### config.mk
export PLATFORM = asap7
export DESIGN_NAME = calc_input_sequencer
export DESIGN_NICKNAME = d
export VERILOG_FILES = /design/src/rtl/calc_pkg.sv /design/src/rtl/calc_entry_reg.sv /design/src/rtl/calc_input_sequencer.sv
export SDC_FILE = /design/constraint.sdc
export NUM_CORES = 1
export LEC_CHECK = 0
export ABC_CLOCK_PERIOD_IN_PS = 1150
export BUFFER_PORTS_ARGS = -buffer_cell BUFx2_ASAP7_75t_R
export CAP_MARGIN = 5
export CORE_MARGIN = 1.5
export CORE_UTILIZATION = 30
export CORNER = WC
export DETAILED_ROUTE_END_ITERATION = 10
export GPL_TIMING_DRIVEN = 1
export MAX_ROUTING_LAYER = M5
export PLACE_DENSITY = 0.52
export SYNTH_ARGS = -nofsm -noshare
export SYNTH_HDL_FRONTEND = slang
export SYNTH_HIERARCHICAL = 1
export SYNTH_MINIMUM_KEEP_SIZE = 0
export SYNTH_SLANG_ARGS = --single-unit
### constraint.sdc
# times in ps, capacitances in fF
create_clock -name clk -period 1150 [get_ports clk]
set_input_delay 230 -clock clk [delete_from_list [all_inputs] [get_ports clk]]
set_output_delay 230 -clock clk [all_outputs]
set_load 5 [all_outputs]
### src/rtl/calc_pkg.sv
// Shared key codes, operation codes and FSM state encoding for the hex calculator sequencer.
package calc_pkg;

   localparam logic [4:0] KEY_ENTER    = 5'h13;
   localparam logic [4:0] KEY_BKSP     = 5'h16;
   localparam logic [4:0] KEY_ACLR     = 5'h17;
   localparam int         MAX_OPERANDS = 4;

   typedef enum logic [2:0] {
      OP_ADD = 3'd0,
      OP_SUB = 3'd1,
      OP_AND = 3'd2,
      OP_OR  = 3'd4,
      OP_XOR = 3'd5
   } op_e;

   typedef enum logic [2:0] {
      ST_ENTRY,
      ST_CLR,
      ST_OPSEL,
      ST_EXEC,
      ST_SHOW
   } state_e;

   // Operation keys occupy 5'h10..5'h15 except 5'h13, which is ENTER.
   function automatic logic is_op_key(input logic [4:0] key);
      logic hit;
      hit = 1'b0;
      if (key[4:3] == 2'b10) begin
         case (key[2:0])
            OP_ADD, OP_SUB, OP_AND, OP_OR, OP_XOR: hit = 1'b1;
            default:                               hit = 1'b0;
         endcase
      end
      return hit;
   endfunction

endpackage

### src/rtl/calc_entry_reg.sv
// Hex entry register: digit shift-in with full detect, backspace and clear.
module calc_entry_reg #(
   parameter int DATA_W = 16
) (
   input  logic              clk,
   input  logic              rst_n,
   input  logic              clr,
   input  logic              shift_en,
   input  logic [3:0]        digit,
   input  logic              bksp_en,
   output logic [DATA_W-1:0] value,
   output logic              full
);

   logic [DATA_W-1:0] value_d, value_q;

   // A digit is only accepted while the top nibble is still empty.
   assign full = value_q[DATA_W-1:DATA_W-4] != 4'd0;

   always_comb begin
      value_d = value_q;
      if (clr) begin
         value_d = '0;
      end else if (shift_en && !full) begin
         value_d = {value_q[DATA_W-5:0], digit};
      end else if (bksp_en) begin
         value_d = value_q >> 4;
      end
   end

   always_ff @(posedge clk) begin
      if (!rst_n) begin
         value_q <= '0;
      end else begin
         value_q <= value_d;
      end
   end

   assign value = value_q;

endmodule

### src/rtl/calc_input_sequencer.sv
// Keypad-to-ALU sequencer: collects operands and an op, folds them through a handshaked ALU.
// Define CALC_BACKSPACE_EN to enable the BKSP key in ENTRY.
module calc_input_sequencer
   import calc_pkg::*;
#(
   parameter int DATA_W       = 16,
   parameter int NUM_OPERANDS = 2
) (
   input  logic              clk,
   input  logic              rst_n,
   input  logic [4:0]        key_val,
   input  logic              key_valid,
   output logic [DATA_W-1:0] alu_a,
   output logic [DATA_W-1:0] alu_b,
   output logic [2:0]        alu_op,
   output logic              alu_req,
   input  logic              alu_ack,
   input  logic [DATA_W-1:0] alu_result,
   input  logic              alu_overflow,
   output logic [DATA_W-1:0] display_value,
   output logic [1:0]        operand_idx,
   output logic              result_valid,
   output logic              overflow_flag,
   output logic              busy
);

   localparam logic [1:0] LAST_IDX = 2'(NUM_OPERANDS - 1);

   state_e            state_q, state_d;
   logic [1:0]        k_q, k_d;
   logic [1:0]        idx_q, idx_d;
   logic [2:0]        op_q, op_d;
   logic [DATA_W-1:0] acc_q, acc_d;
   logic              ovf_q, ovf_d;
   logic              from_show_q, from_show_d;
   logic [DATA_W-1:0] operand_q [MAX_OPERANDS];
   logic [DATA_W-1:0] operand_d [MAX_OPERANDS];

   logic              key_digit, key_enter, key_op, key_aclr, key_bksp;
   logic              e_clr, e_shift, e_bksp, e_full;
   logic [DATA_W-1:0] e_value;

   assign key_digit = key_valid && !key_val[4];
   assign key_enter = key_valid && (key_val == KEY_ENTER);
   assign key_op    = key_valid && is_op_key(key_val);
   assign key_aclr  = key_valid && (key_val == KEY_ACLR);
`ifdef CALC_BACKSPACE_EN
   assign key_bksp  = key_valid && (key_val == KEY_BKSP);
`else
   assign key_bksp  = 1'b0;
`endif

   calc_entry_reg #(
      .DATA_W (DATA_W)
   ) u_entry (
      .clk      (clk),
      .rst_n    (rst_n),
      .clr      (e_clr),
      .shift_en (e_shift),
      .digit    (key_val[3:0]),
      .bksp_en  (e_bksp),
      .value    (e_value),
      .full     (e_full)
   );

   always_comb begin
      state_d     = state_q;
      k_d         = k_q;
      idx_d       = idx_q;
      op_d        = op_q;
      acc_d       = acc_q;
      ovf_d       = ovf_q;
      from_show_d = from_show_q;
      operand_d   = operand_q;
      e_clr       = 1'b0;
      e_shift     = 1'b0;
      e_bksp      = 1'b0;

      // All-clear wins over everything except an ALU fold in flight.
      if (key_aclr && state_q != ST_EXEC) begin
         state_d     = ST_ENTRY;
         k_d         = '0;
         idx_d       = '0;
         op_d        = '0;
         acc_d       = '0;
         ovf_d       = 1'b0;
         from_show_d = 1'b0;
         e_clr       = 1'b1;
         for (int i = 0; i < MAX_OPERANDS; i++) begin
            operand_d[i] = '0;
         end
      end else begin
         case (state_q)
            ST_ENTRY: begin
               if (key_enter) begin
                  operand_d[k_q] = e_value;
                  from_show_d    = 1'b0;
                  state_d        = ST_CLR;
               end else if (key_digit) begin
                  e_shift = !e_full;
               end else begin
                  e_bksp = key_bksp;
               end
            end
            ST_CLR: begin
               e_clr = 1'b1;
               if (k_q < LAST_IDX) begin
                  k_d     = k_q + 2'd1;
                  state_d = ST_ENTRY;
               end else if (!from_show_q) begin
                  state_d = ST_OPSEL;
               end else begin
                  k_d     = '0;
                  state_d = ST_ENTRY;
               end
            end
            ST_OPSEL: begin
               if (key_op) begin
                  op_d = key_val[2:0];
               end else if (key_enter) begin
                  acc_d   = operand_q[0];
                  idx_d   = 2'd1;
                  state_d = ST_EXEC;
               end
            end
            ST_EXEC: begin
               if (alu_ack) begin
                  acc_d = alu_result;
                  ovf_d = ovf_q | alu_overflow;
                  if (idx_q == LAST_IDX) begin
                     state_d = ST_SHOW;
                  end else begin
                     idx_d = idx_q + 2'd1;
                  end
               end
            end
            ST_SHOW: begin
               if (key_enter) begin
                  ovf_d       = 1'b0;
                  from_show_d = 1'b1;
                  state_d     = ST_CLR;
               end
            end
            default: state_d = ST_ENTRY;
         endcase
      end
   end

   always_ff @(posedge clk) begin
      if (!rst_n) begin
         state_q     <= ST_ENTRY;
         k_q         <= '0;
         idx_q       <= '0;
         op_q        <= '0;
         acc_q       <= '0;
         ovf_q       <= 1'b0;
         from_show_q <= 1'b0;
         for (int i = 0; i < MAX_OPERANDS; i++) begin
            operand_q[i] <= '0;
         end
      end else begin
         state_q     <= state_d;
         k_q         <= k_d;
         idx_q       <= idx_d;
         op_q        <= op_d;
         acc_q       <= acc_d;
         ovf_q       <= ovf_d;
         from_show_q <= from_show_d;
         operand_q   <= operand_d;
      end
   end

   always_comb begin
      display_value = e_value;
      case (state_q)
         ST_OPSEL: display_value = {{(DATA_W-3){1'b0}}, op_q};
         ST_SHOW:  display_value = acc_q;
         default:  display_value = e_value;
      endcase
   end

   assign busy          = (state_q == ST_EXEC);
   assign alu_req       = busy;
   assign alu_a         = busy ? acc_q : '0;
   assign alu_b         = busy ? operand_q[idx_q] : '0;
   assign alu_op        = op_q;
   assign result_valid  = (state_q == ST_SHOW);
   assign overflow_flag = ovf_q;
   assign operand_idx   = (state_q == ST_EXEC || state_q == ST_SHOW) ? idx_q : k_q;

endmodule

# Word level (Yosys, flattened, before mapping)
# Index checks and enable logic that the tools add are counted.
[op_classes] magnitude_cmp=4 muxes=43 n_reduce_logical=29 eq_ne=21 addsub=2 bitwise_logic=4
[op_table] operator="$mux W16" n=9
[op_table] operator="$bwmux W64" n=1
[op_table] operator="$pmux W16 S2" n=2
[op_table] operator="$bmux W16 S2" n=1
[op_table] operator="$demux W16 S2" n=1
[op_table] operator="$mux W2" n=9
[op_table] operator="$mux W3" n=5
[op_table] operator="$pmux W3 S4" n=1
[op_table] operator="$mux W1" n=11
[op_table] operator="$eq A5 B5 Y1 const B" n=2
[op_table] operator="$ne A2 B2 Y1 const B" n=5
[op_table] operator="$reduce_and A5 Y1" n=2
[op_table] operator="$eq A3 B2 Y1 const B" n=3
[op_table] operator="$eq A3 B3 Y1 const B" n=3
[op_table] operator="$reduce_bool A2 Y1" n=4
[op_table] operator="$logic_and A1 B1 Y1" n=7
[op_table] operator="$eq A3 B1 Y1 const B" n=2
[op_table] operator="$ge A3 B3 Y1 const B" n=2
[op_table] operator="$logic_not A3 Y1" n=2
[op_table] operator="$ne A2 B1 Y1 const B" n=3
[op_table] operator="$not A2 Y3" n=2
[op_table] operator="$reduce_and A2 Y1" n=3
[op_table] operator="$reduce_and A3 Y1" n=2
[op_table] operator="$reduce_or A2 Y1" n=3
[op_table] operator="15 further kinds" n=18
[totals] in_bits=26 reg_bits=108 wordCells=115

# Depth between registers and ports, before layout
# Gate-level depths: netlist of the first run.
[logic_depth] ltp_word=8 depth_mapped=12

# Cells and area by module
# The synthesis of the first run kept the hierarchy.
[by_module_without_submodules] module="calc_input_sequencer" seq_area_each_um2=21.870 area_per_inst_um2=63.292 n_inst=1 cells_each=519
[by_module_without_submodules] module="calc_entry_reg" seq_area_each_um2=4.666 area_per_inst_um2=12.378 n_inst=1 cells_each=99

# Least setup slack after synthesis of the first run
# OpenSTA, ideal clock, no wires.
[synth_timing] path_kind="reg2out" from="reg state_q[0]" to="out display_value[12]" setup_slack_ps=519.4 arrival_time_ps=400.6 path_stages_with_launch=8 required_time_ps=920.0 path_buffers=3 cell_sequence="DFFHQNx1 > INVx1 > BUFx3 > OR3x1 > AND2x2 > BUFx2 > AO32x1 > BUFx2"
[synth_between] elab_chain_len=2 word_cells_on_any_way=3
[synth_rtl] item="start, declared" line_no="calc_input_sequencer.sv:29" text="state_e state_q, state_d;"
[synth_rtl] item="start signal, assigned" line_no="calc_input_sequencer.sv:162" text="state_q <= state_d;"
[synth_rtl] item="$eq A3 B3 Y1 / $eq A3 B2 Y1 (equally long branches)" line_no="calc_input_sequencer.sv:175" text="case (state_q)"
[synth_rtl] item="$pmux W16 S2 (*)" line_no="calc_input_sequencer.sv:175"
[synth_rtl] item="end, declared" line_no="calc_input_sequencer.sv:20" text="output logic [DATA_W-1:0] display_value,"
# Mark *: on every way between the ends. The rest lies on a longest branch, timed or not.

# Worst setup path in the final report of the first run
[layout_timing] from="reg state_q[0]" to="out display_value[6]"
# The elaborated chain is that of the path after synthesis.

==> impl_metrics.csv, run 1 <==
group,metric,value,unit
finish,final_nets,648,
finish,n_antenna_cell,0,
worst_setup_path,crit_start,"state_q[0]",
global_routing,grt_pass1_vias,4934,
synthesis,synth-async-reset-ratio,0,%
clock_network,cts_buffers,9,
clock_network,holdBufCountCts,0,
detailed_routing,drt-total-wl,1830,um
floorplan,die_h,18.9,um
clock_network,cts_tree,"built",
finish,multi_input_area,36.8,sq um
synthesis,syn_avg_cell_area,0.122,sq um
sta,fin_crit_sh,69.4,%
worst_setup_path,critical_path_class,"register to output port",
sta,max_slew_margin,8.65,%
floorplan,start_util,30.5,%
clock_network,htree_levels,3,
synthesis,ys_seq_area_share,35.1,%
synthesis,yosysMostFrequentCell,"DFFHQNx1",
worst_setup_path,cp_data_required_time,920,ps
worst_setup_path,crit_path_end_kind,"output port",
detailed_routing,drc,0,
detailed_routing,drt_iter0_markers,112,
floorplan,dieArea,356,sq um
worst_setup_path,path_buf_inv,1,
power,vdd_drop_max,0.579,mV
worst_setup_path,cp_top_family,"simple AND/OR/NAND/NOR gates",
clock_network,cts_sinks,91,
detailed_routing,ant_nets,0,
power,power.total,138,uW
sta,drv_slew,0,
place,dpl.hpwl,1370,um
power,p_per_area,1740,nW/um^2
synthesis,ys_seq_elements,91,
floorplan,io_pins,83,
clock_network,clockBufferDepth,2,
job,cap_violations,0,
detailed_routing,first_pass_iters,4,
synthesis,syn_inst,618,
detailed_routing,vias,5368,
sta,layout_min_cycle_time,798,ps
clock_network,clockRootBuffer,"BUFx4",
floorplan,placementRows,58,
worst_setup_path,cp_slowest_cell,"DFFHQNx1",
synthesis,synthFlopType,"DFFHQNx1",
clock_network,insertion_delay,99,ps
synthesis,synth_area,75.7,sq um
floorplan,core-area,248,sq um
worst_setup_path,r2r_start,"state_q[2]",
finish,register_area,26.6,sq um
sta,tns,0,ps
worst_setup_path,crit_top_cell,"AND2x2",
synthesis,synth_top_area_share,35.1,%
sta,finalHoldViolations,0,
global_routing,grt_use_total,7.85,%
global_routing,grt_max_degree,42,
synthesis,ys.warnings.count,33,
worst_setup_path,crit_arrival,568,ps
sta,timing.hold.ws,87.9,ps
place,place.gp.congestion,0.576,
clock_network,clk_pin_slew_worst_paths,46,ps
floorplan,fp.dieW,18.9,um
finish,drive_gt1_share,39.9,%
sta,max_slew.worst_pin.slew,292,ps
detailed_routing,wl_m4,132,um
finish,nFillCells,1231,
hold_path,min_from,"operand_q[31]",
detailed_routing,drt-m2-wl,795,um
detailed_routing,via_per_inst,7.22,
clock_network,postCtsSetupRepairBufs,0,
worst_setup_path,worstPathCellList,"AND2x2 > NAND2x1 > AND2x2 > AO32x1 > BUFx2",
clock_network,cts-resized-gates,0,
status,status,"finished, final reports clean",
worst_setup_path,cpPeakStageDelay,113,ps
synthesis,netlist_top_cells_count,"DFFHQNx1, INVx1, OA211x2",
sta,setup_viol,0,
worst_setup_path,cp_max_fo,19,
finish,area.growth.synth_to_final,4.34,%
synthesis,yosysTopAreaCell,"DFFHQNx1",
sta,clock_skew,7.82,ps
detailed_routing,top_layer,"M5",
global_routing,grt_pass1_wl,2740,um
power,leakage,1.08,uW
synthesis,synth.distinct_cells,30,
sta,setup_ws,352,ps
detailed_routing,wl_per_cell,2.46,um
worst_setup_path,cp-start-kind,"register",
sta,grt_setup_unrepaired,"no",
hold_path,hold_class,"register to register",
detailed_routing,wl_m3,838,um
place,dp_slack,448,ps
place,port_buffers,82,
global_routing,grt_overflow,0,
synthesis,yosys-top-cells-area,"DFFHQNx1, OA211x2, NAND2x1",
sta,max_clock_freq,1.25,GHz
[report_power, final]
part	switching, uW	internal [uW]
sequential	0.939	74.7
clock	27.2	19.0
combinational	8.58	5.95
total	36.7	99.7
[flip-flops by register name, indices dropped and copies added, names as in the netlist]
signal and count:
acc_q 16, idx_q 2, overflow_flag 1, u_entry/value 16, operand_q 48, alu_op 3, from_show_q 1, state_q 3
k_q 1
[cells in the final DEF (no fill, tap or decap), types with 3 or more instances in the layout]
cell       n
AOI211x1   8
AOI221x1  16
BUFx4      9
OR3x1     16
NAND2x1   62
INVx1     80
OAI22x1    4
AO21x1    21
AND4x1     5
OA21x2    32
INVx5      3
AO32x1    18
AND2x2    39
DFFHQNx1  90
TIELOx1    4
BUFx2     86
OA211x2   70
AND3x1    43
NOR2x1     4
[area by class of cell]
type                       instances  area share [%]
clock buffer                      11            1.68
sequential                        91            33.6
timing repair buffer              86            7.94
inverter                          83            4.75
multi-input combinational        347            46.6
clock inverter                     5           0.905
tap                              116            4.28
tie                                4           0.222
[per-layer routing]
layer | track usage [%] | vias to the layer above
M1 | - | 2083
M3 | 11.3 | 289
M4 | 2.17 | 59
M6 | - | 0
M5 | 1.55 | 0
M2 | 14.4 | 2937
M7 | - | -
[logic make-up after synthesis]
| group | synth area share [%] |
|---|---|
| flops | 35.1 |
| simple gates | 21.0 |
| buf+inv | 16.3 |
| compound gates | 27.6 |
| other cells | 0.0578 |
[final timing paths]
kind,to,slack [ps],depth (start not counted)
max,display_value[6],352,5
min,operand_q[31],88,2
max reg2reg,u_entry/value[10],446,8
min reg2reg,operand_q[31],88,2
[per-stage QoR]
stage | cells | util [%] | cell area [sq um]
after floorplan | 621 | - | 75.8
after global placement | 727 | 31.0 | 76.9
after detailed placement | 727 | 31.0 | 76.9
after CTS | 743 | 31.9 | 79.0
after global routing | 743 | 31.9 | 79.0
final | 743 | 31.9 | 79.0
[worst reg2reg max path, delay by kind of cell (launching register included)]
kind | cells | stage delay, ps
DFF | 1 | 116
and+or+nand+nor | 5 | 434
buffers and inverters | 3 | 132
Note: power is estimated with default switching activity, not from simulation.
==> inputs of run 2 (changes only) <==
- ABC_CLOCK_PERIOD_IN_PS: 1150 -> 745
- clock period: 1150 -> 745 ps (I/O delays scaled with it)
==> impl_metrics.csv, run 2 (synthesis gave the netlist of run 1 again) <==
group,metric,value,unit
status,status,"finished, final reports clean",
clock_network,clockRootBuffer,"BUFx4",
sta,drv_slew,0,
finish,final_util,31.7,%
sta,finalHoldViolations,0,
detailed_routing,vias,5514,
clock_network,cts_tree,"built",
place,place.gp.congestion,0.586,
power,p_comb_share,11.7,%
floorplan,fp.dieW,18.9,um
sta,grt_setup_unrepaired,"no",
power,p_sw_share,25.9,%
job,cap_violations,0,
worst_setup_path,r2r_slack,161,ps
detailed_routing,wl_m3,847,um
clock_network,clk_pin_slew_worst_paths,41,ps
sta,max_clock_freq,1.41,GHz
power,p_per_area,2550,nW/um^2
clock_network,htree_levels,3,
worst_setup_path,regToRegEndpoint,"u_entry/value[11]",
power,p_sw,52.0,uW
worst_setup_path,ff2ff_path_depth,8,
clock_network,cts_sinks,91,
sta,max_slew.worst_pin.slew,253,ps
floorplan,dieArea,356,sq um
floorplan,io_pins,83,
floorplan,core-area,248,sq um
clock_network,insertion_delay,96,ps
detailed_routing,wl_m4,143,um
detailed_routing,via_per_inst,7.40,
detailed_routing,drt_iter0_markers,167,
clock_network,holdBufCountCts,0,
worst_setup_path,cp_max_fo,19,
worst_setup_path,crit_path_end_kind,"output port",
detailed_routing,drc,0,
sta,setup_viol,0,
worst_setup_path,cp-start-kind,"register",
finish,layout_commonest_cell,"BUFx2",
power,leakage,1.08,uW
power,p_clk_share,30.0,%
finish,drive_gt1_share,40.1,%
sta,tns,0,ps
finish,final_nets,651,
sta,max_slew_margin,21.0,%
clock_network,cts-resized-gates,0,
worst_setup_path,crit_top_cell,"AND2x2",
sta,fin_crit_sh,95.4,%
clock_network,cts_buffers,9,
detailed_routing,drt-total-wl,1890,um
worst_setup_path,cp_data_required_time,596,ps
clock_network,clockBufferDepth,2,
worst_setup_path,crit_arrival,562,ps
worst_setup_path,critical_path_class,"register to output port",
floorplan,placementRows,58,
clock_network,postCtsSetupRepairBufs,0,
finish,largest_reg_flops,48,
worst_setup_path,worstPathCellList,"AND2x2 > NAND2x1 > AND2x2 > AO32x1 > BUFx2",
power,cellInternalPower,148,uW
global_routing,grt_max_degree,42,
place,dpl.hpwl,1350,um
sta,clock_skew,6.76,ps
sta,layout_min_cycle_time,711,ps
global_routing,grt_use_total,8.11,%
power,seq_power_share,58.4,%
hold_path,min_from,"operand_q[24]",
place,port_buffers,82,
floorplan,start_util,30.5,%
hold_path,hold_class,"register to register",
worst_setup_path,cp_slowest_cell,"DFFHQNx1",
power,power.total,201,uW
finish,final_cell_mix,"BUFx2, DFFHQNx1, INVx1",
finish,area.growth.synth_to_final,3.87,%
floorplan,die_h,18.9,um
finish,max_flop_register,"operand_q",
detailed_routing,drt-m2-wl,820,um
hold_path,hold_depth,2,
worst_setup_path,cpPeakStageDelay,114,ps
global_routing,grt_pass1_wl,2820,um
power,vdd_drop_max,0.657,mV
hold_path,worstHoldEndpoint,"operand_q[24]",
detailed_routing,ant_nets,0,
global_routing,grt_overflow,0,
detailed_routing,wl_per_cell,2.53,um
finish,n_antenna_cell,0,
worst_setup_path,r2r_start,"u_entry/value[12]",
global_routing,grt_pass1_vias,4917,
detailed_routing,first_pass_iters,4,
[run 2: cell count changes in the layout (fill, tap and decap cells not counted), sizes merged]
| cell | before | now |
|---|---|---|
| CKINVDC | 1 | 0 |
| INV | 87 | 85 |
| BUF | 97 | 102 |
[run 2: final cells by class]
type	count	area [sq um]
multi-input cells	347	36.8
flip-flops and latches	91	26.6
clock inverters	2	0.146
well taps	116	3.38
clock buffers	13	1.25
fillers	1192	169
repair buffers	89	6.56
inverters	83	3.75
tie cells	4	0.175
[run 2: metal layers]
metal  global-route usage, %  vias up  share of wire [%]
M6                         -        0                  0
M5                      2.18        0                3.9
M3                      11.5      308                 45
M7                         -        -                  0
M2                      15.1     3051                 44
M1                         -     2088                  -
M4                      1.78       67                7.6
[run 2: power by group through the flow]
stage | sequential [uW] | clock [uW] | combinational [uW]
4_1_cts | 117 | 60.4 | 23.3
5_1_grt | 117 | 63.9 | 24.5
2_1_floorplan | 122 | 0 | 20.3
3_5_place_dp | 122 | 0 | 23.3
3_3_place_gp | 122 | 0 | 23.2
6_report | 117 | 60.1 | 23.4
[run 2: worst max path at each step]
stage / from / to / slack [ps] / cells past startpoint
2_1_floorplan: state_q[0] / display_value[12] / 195 / 7
6_report: state_q[0] / display_value[14] / 34 / 5
3_5_place_dp: state_q[0] / display_value[8] / 150 / 5
5_1_grt: state_q[0] / display_value[14] / 13 / 5
4_1_cts: state_q[0] / display_value[6] / 40 / 5
3_3_place_gp: key_valid / u_entry/value[9] / 161 / 8
[run 2: metrics by stage]
step	hold WS, ps	std cells	worst slack (ps)	area, sq um
finish	87.8	745	34.3	78.6
global route	89.2	745	12.6	78.6
detailed placement	87.3	730	150	77.2
CTS	87.9	745	39.6	78.6
floorplan	84.9	621	195	75.8
global placement	87.3	730	161	77.2
[run 2: worst max-delay path, delay by kind of cell (launching register included)]
kind                   cells  cell delay, ps
and+or+nand+nor            3             243
AOI/OAI and AO/OA          1              58
buffers and inverters      1              45
DFF                        1             114
==> inputs of run 3 (changes only) <==
==> constraint.sdc (replaced) <==
# times in ps, capacitances in fF
create_clock -name clk -period 745 [get_ports clk]
set_input_delay 111.75 -clock clk [delete_from_list [all_inputs] [get_ports clk]]
set_output_delay 111.75 -clock clk [all_outputs]
set_load 5 [all_outputs]
==> impl_metrics.csv, run 3 (synthesis gave the netlist of run 1 again) <==
group,metric,value,unit
floorplan,placementRows,58,
place,place.gp.congestion,0.592,
worst_setup_path,crit_path_end_kind,"output port",
finish,area.growth.synth_to_final,4.95,%
sta,setup_viol,0,
floorplan,start_util,30.5,%
detailed_routing,vias,5353,
detailed_routing,wl_m3,823,um
sta,max_slew.worst_pin.slew,249,ps
finish,max_flop_register,"operand_q",
worst_setup_path,ff2ff_path_depth,8,
finish,n_antenna_cell,0,
clock_network,clockRootBuffer,"BUFx4",
detailed_routing,via_per_inst,7.18,
sta,max_slew_margin,22.2,%
hold_path,min_from,"key_val[0]",
clock_network,holdBufCountCts,0,
finish,final_cell_mix,"DFFHQNx1, BUFx2, INVx1",
worst_setup_path,crit_arrival,553,ps
place,dpl.hpwl,1400,um
hold_path,hold_depth,2,
detailed_routing,drt_iter0_markers,143,
clock_network,cts_buffers,9,
job,cap_violations,0,
power,p_per_area,2750,nW/um^2
worst_setup_path,worstPathCellList,"AND2x2 > NAND2x1 > AND2x2 > AO32x1 > BUFx2",
worst_setup_path,cp_slowest_cell,"DFFHQNx1",
detailed_routing,drt-total-wl,1830,um
worst_setup_path,critical_path_class,"register to output port",
place,port_buffers,82,
finish,layout_commonest_cell,"DFFHQNx1",
detailed_routing,drc,0,
sta,clock_skew,7.32,ps
worst_setup_path,cp_data_required_time,633,ps
finish,drive_gt1_share,40.2,%
worst_setup_path,cp_top_family,"simple AND/OR/NAND/NOR gates",
clock_network,insertion_delay,99,ps
detailed_routing,drt-m2-wl,792,um
sta,grt_setup_unrepaired,"no",
clock_network,clockBufferDepth,2,
floorplan,die_h,18.9,um
finish,final_nets,651,
floorplan,core-area,248,sq um
power,vdd_drop_max,0.675,mV
global_routing,grt_max_degree,42,
finish,largest_reg_flops,48,
floorplan,fp.dieW,18.9,um
sta,layout_min_cycle_time,665,ps
global_routing,grt_pass1_vias,4796,
sta,tns,0,ps
global_routing,grt_overflow,0,
clock_network,cts_sinks,91,
clock_network,cts-resized-gates,0,
floorplan,dieArea,356,sq um
hold_path,worstHoldEndpoint,"alu_op[0]",
sta,max_clock_freq,1.50,GHz
clock_network,postCtsSetupRepairBufs,0,
sta,finalHoldViolations,0,
detailed_routing,wl_m4,144,um
status,status,"finished, final reports clean",
detailed_routing,first_pass_iters,4,
clock_network,cts_tree,"built",
global_routing,grt_use_total,7.90,%
worst_setup_path,regToRegEndpoint,"u_entry/value[8]",
clock_network,htree_levels,3,
global_routing,grt_pass1_wl,2760,um
worst_setup_path,cp_max_fo,19,
sta,drv_slew,0,
worst_setup_path,r2r_start,"u_entry/value[13]",
clock_network,clk_pin_slew_worst_paths,45,ps
worst_setup_path,cpPeakStageDelay,113,ps
detailed_routing,wl_per_cell,2.45,um
place,postPlaceCellArea,77.2,sq um
worst_setup_path,crit_top_cell,"AND2x2",
detailed_routing,ant_nets,0,
hold_path,hold_class,"primary input to register",
floorplan,io_pins,83,
finish,nFillCells,1197,
power,leakage,1.09,uW
power,power.total,219,uW
sta,fin_crit_sh,89.2,%
worst_setup_path,path_buf_inv,1,
worst_setup_path,cp-start-kind,"register",
worst_setup_path,r2r_slack,168,ps
finish,final_area,79.4,sq um
==> run 3: changes by cell type in the layout (fill, tap and decap cells not counted) <==
cell and change:
BUFx2 -3, INVx6 +2, BUFx6f -1, BUFx4f +1
INVx5 +1, CKINVDCx5p33 +1, BUFx5 +1, BUFx24 +1
INVx3 -2
==> run 3: through the flow <==
stage | setup WS, ps | utilization [%] | hold slack, ps | cells
floorplan | 227 | - | 84.9 | 621
global placement | 189 | 31.1 | 87.4 | 730
detailed placement | 177 | 31.1 | 87.7 | 730
CTS | 84.2 | 32.1 | 65.1 | 746
global route | 63.5 | 32.1 | 60.5 | 746
finish | 80.1 | 32.1 | 66.5 | 746
==> run 3: cell type report <==
cell class,count,area [sq um],area share (%)
Clock inverter,4,0.656,0.826
Clock buffer,12,1.59,2.00
Timing Repair Buffer,89,6.53,8.22
Inverter,83,3.75,4.72
Tap cell,116,3.38,4.26
Tie cell,4,0.175,0.220
Sequential cell,91,26.6,33.4
Multi-Input combinational cell,347,36.8,46.3
==> run 3: routing by layer <==
metal / vias up / global-route usage, % / share of wire [%]
M7: - / - / 0
M6: 0 / - / 0
M5: 0 / 1.99 / 3.7
M4: 68 / 2.20 / 7.9
M3: 298 / 11.2 / 45
M2: 2898 / 14.4 / 43
M1: 2089 / - / -
==> run 3: worst max-delay path by stage <==
stage,to,slack (ps),from,cells after the start
CTS,display_value[15],84,state_q[0],5
global placement,u_entry/value[9],189,u_entry/value[12],8
global route,display_value[14],64,state_q[0],5
floorplan,u_entry/value[0],227,state_q[2],12
finish,display_value[15],80,state_q[0],5
detailed placement,u_entry/value[8],177,u_entry/value[13],8
==> run 3: power breakdown <==
part	leakage, uW	internal (uW)	switching (uW)	total [uW]
registers	0.232	115	1.50	117
logic	0.821	9.19	13.4	23.4
clock network	0.0364	34.6	43.5	78.2
total	1.09	159	58.3	219
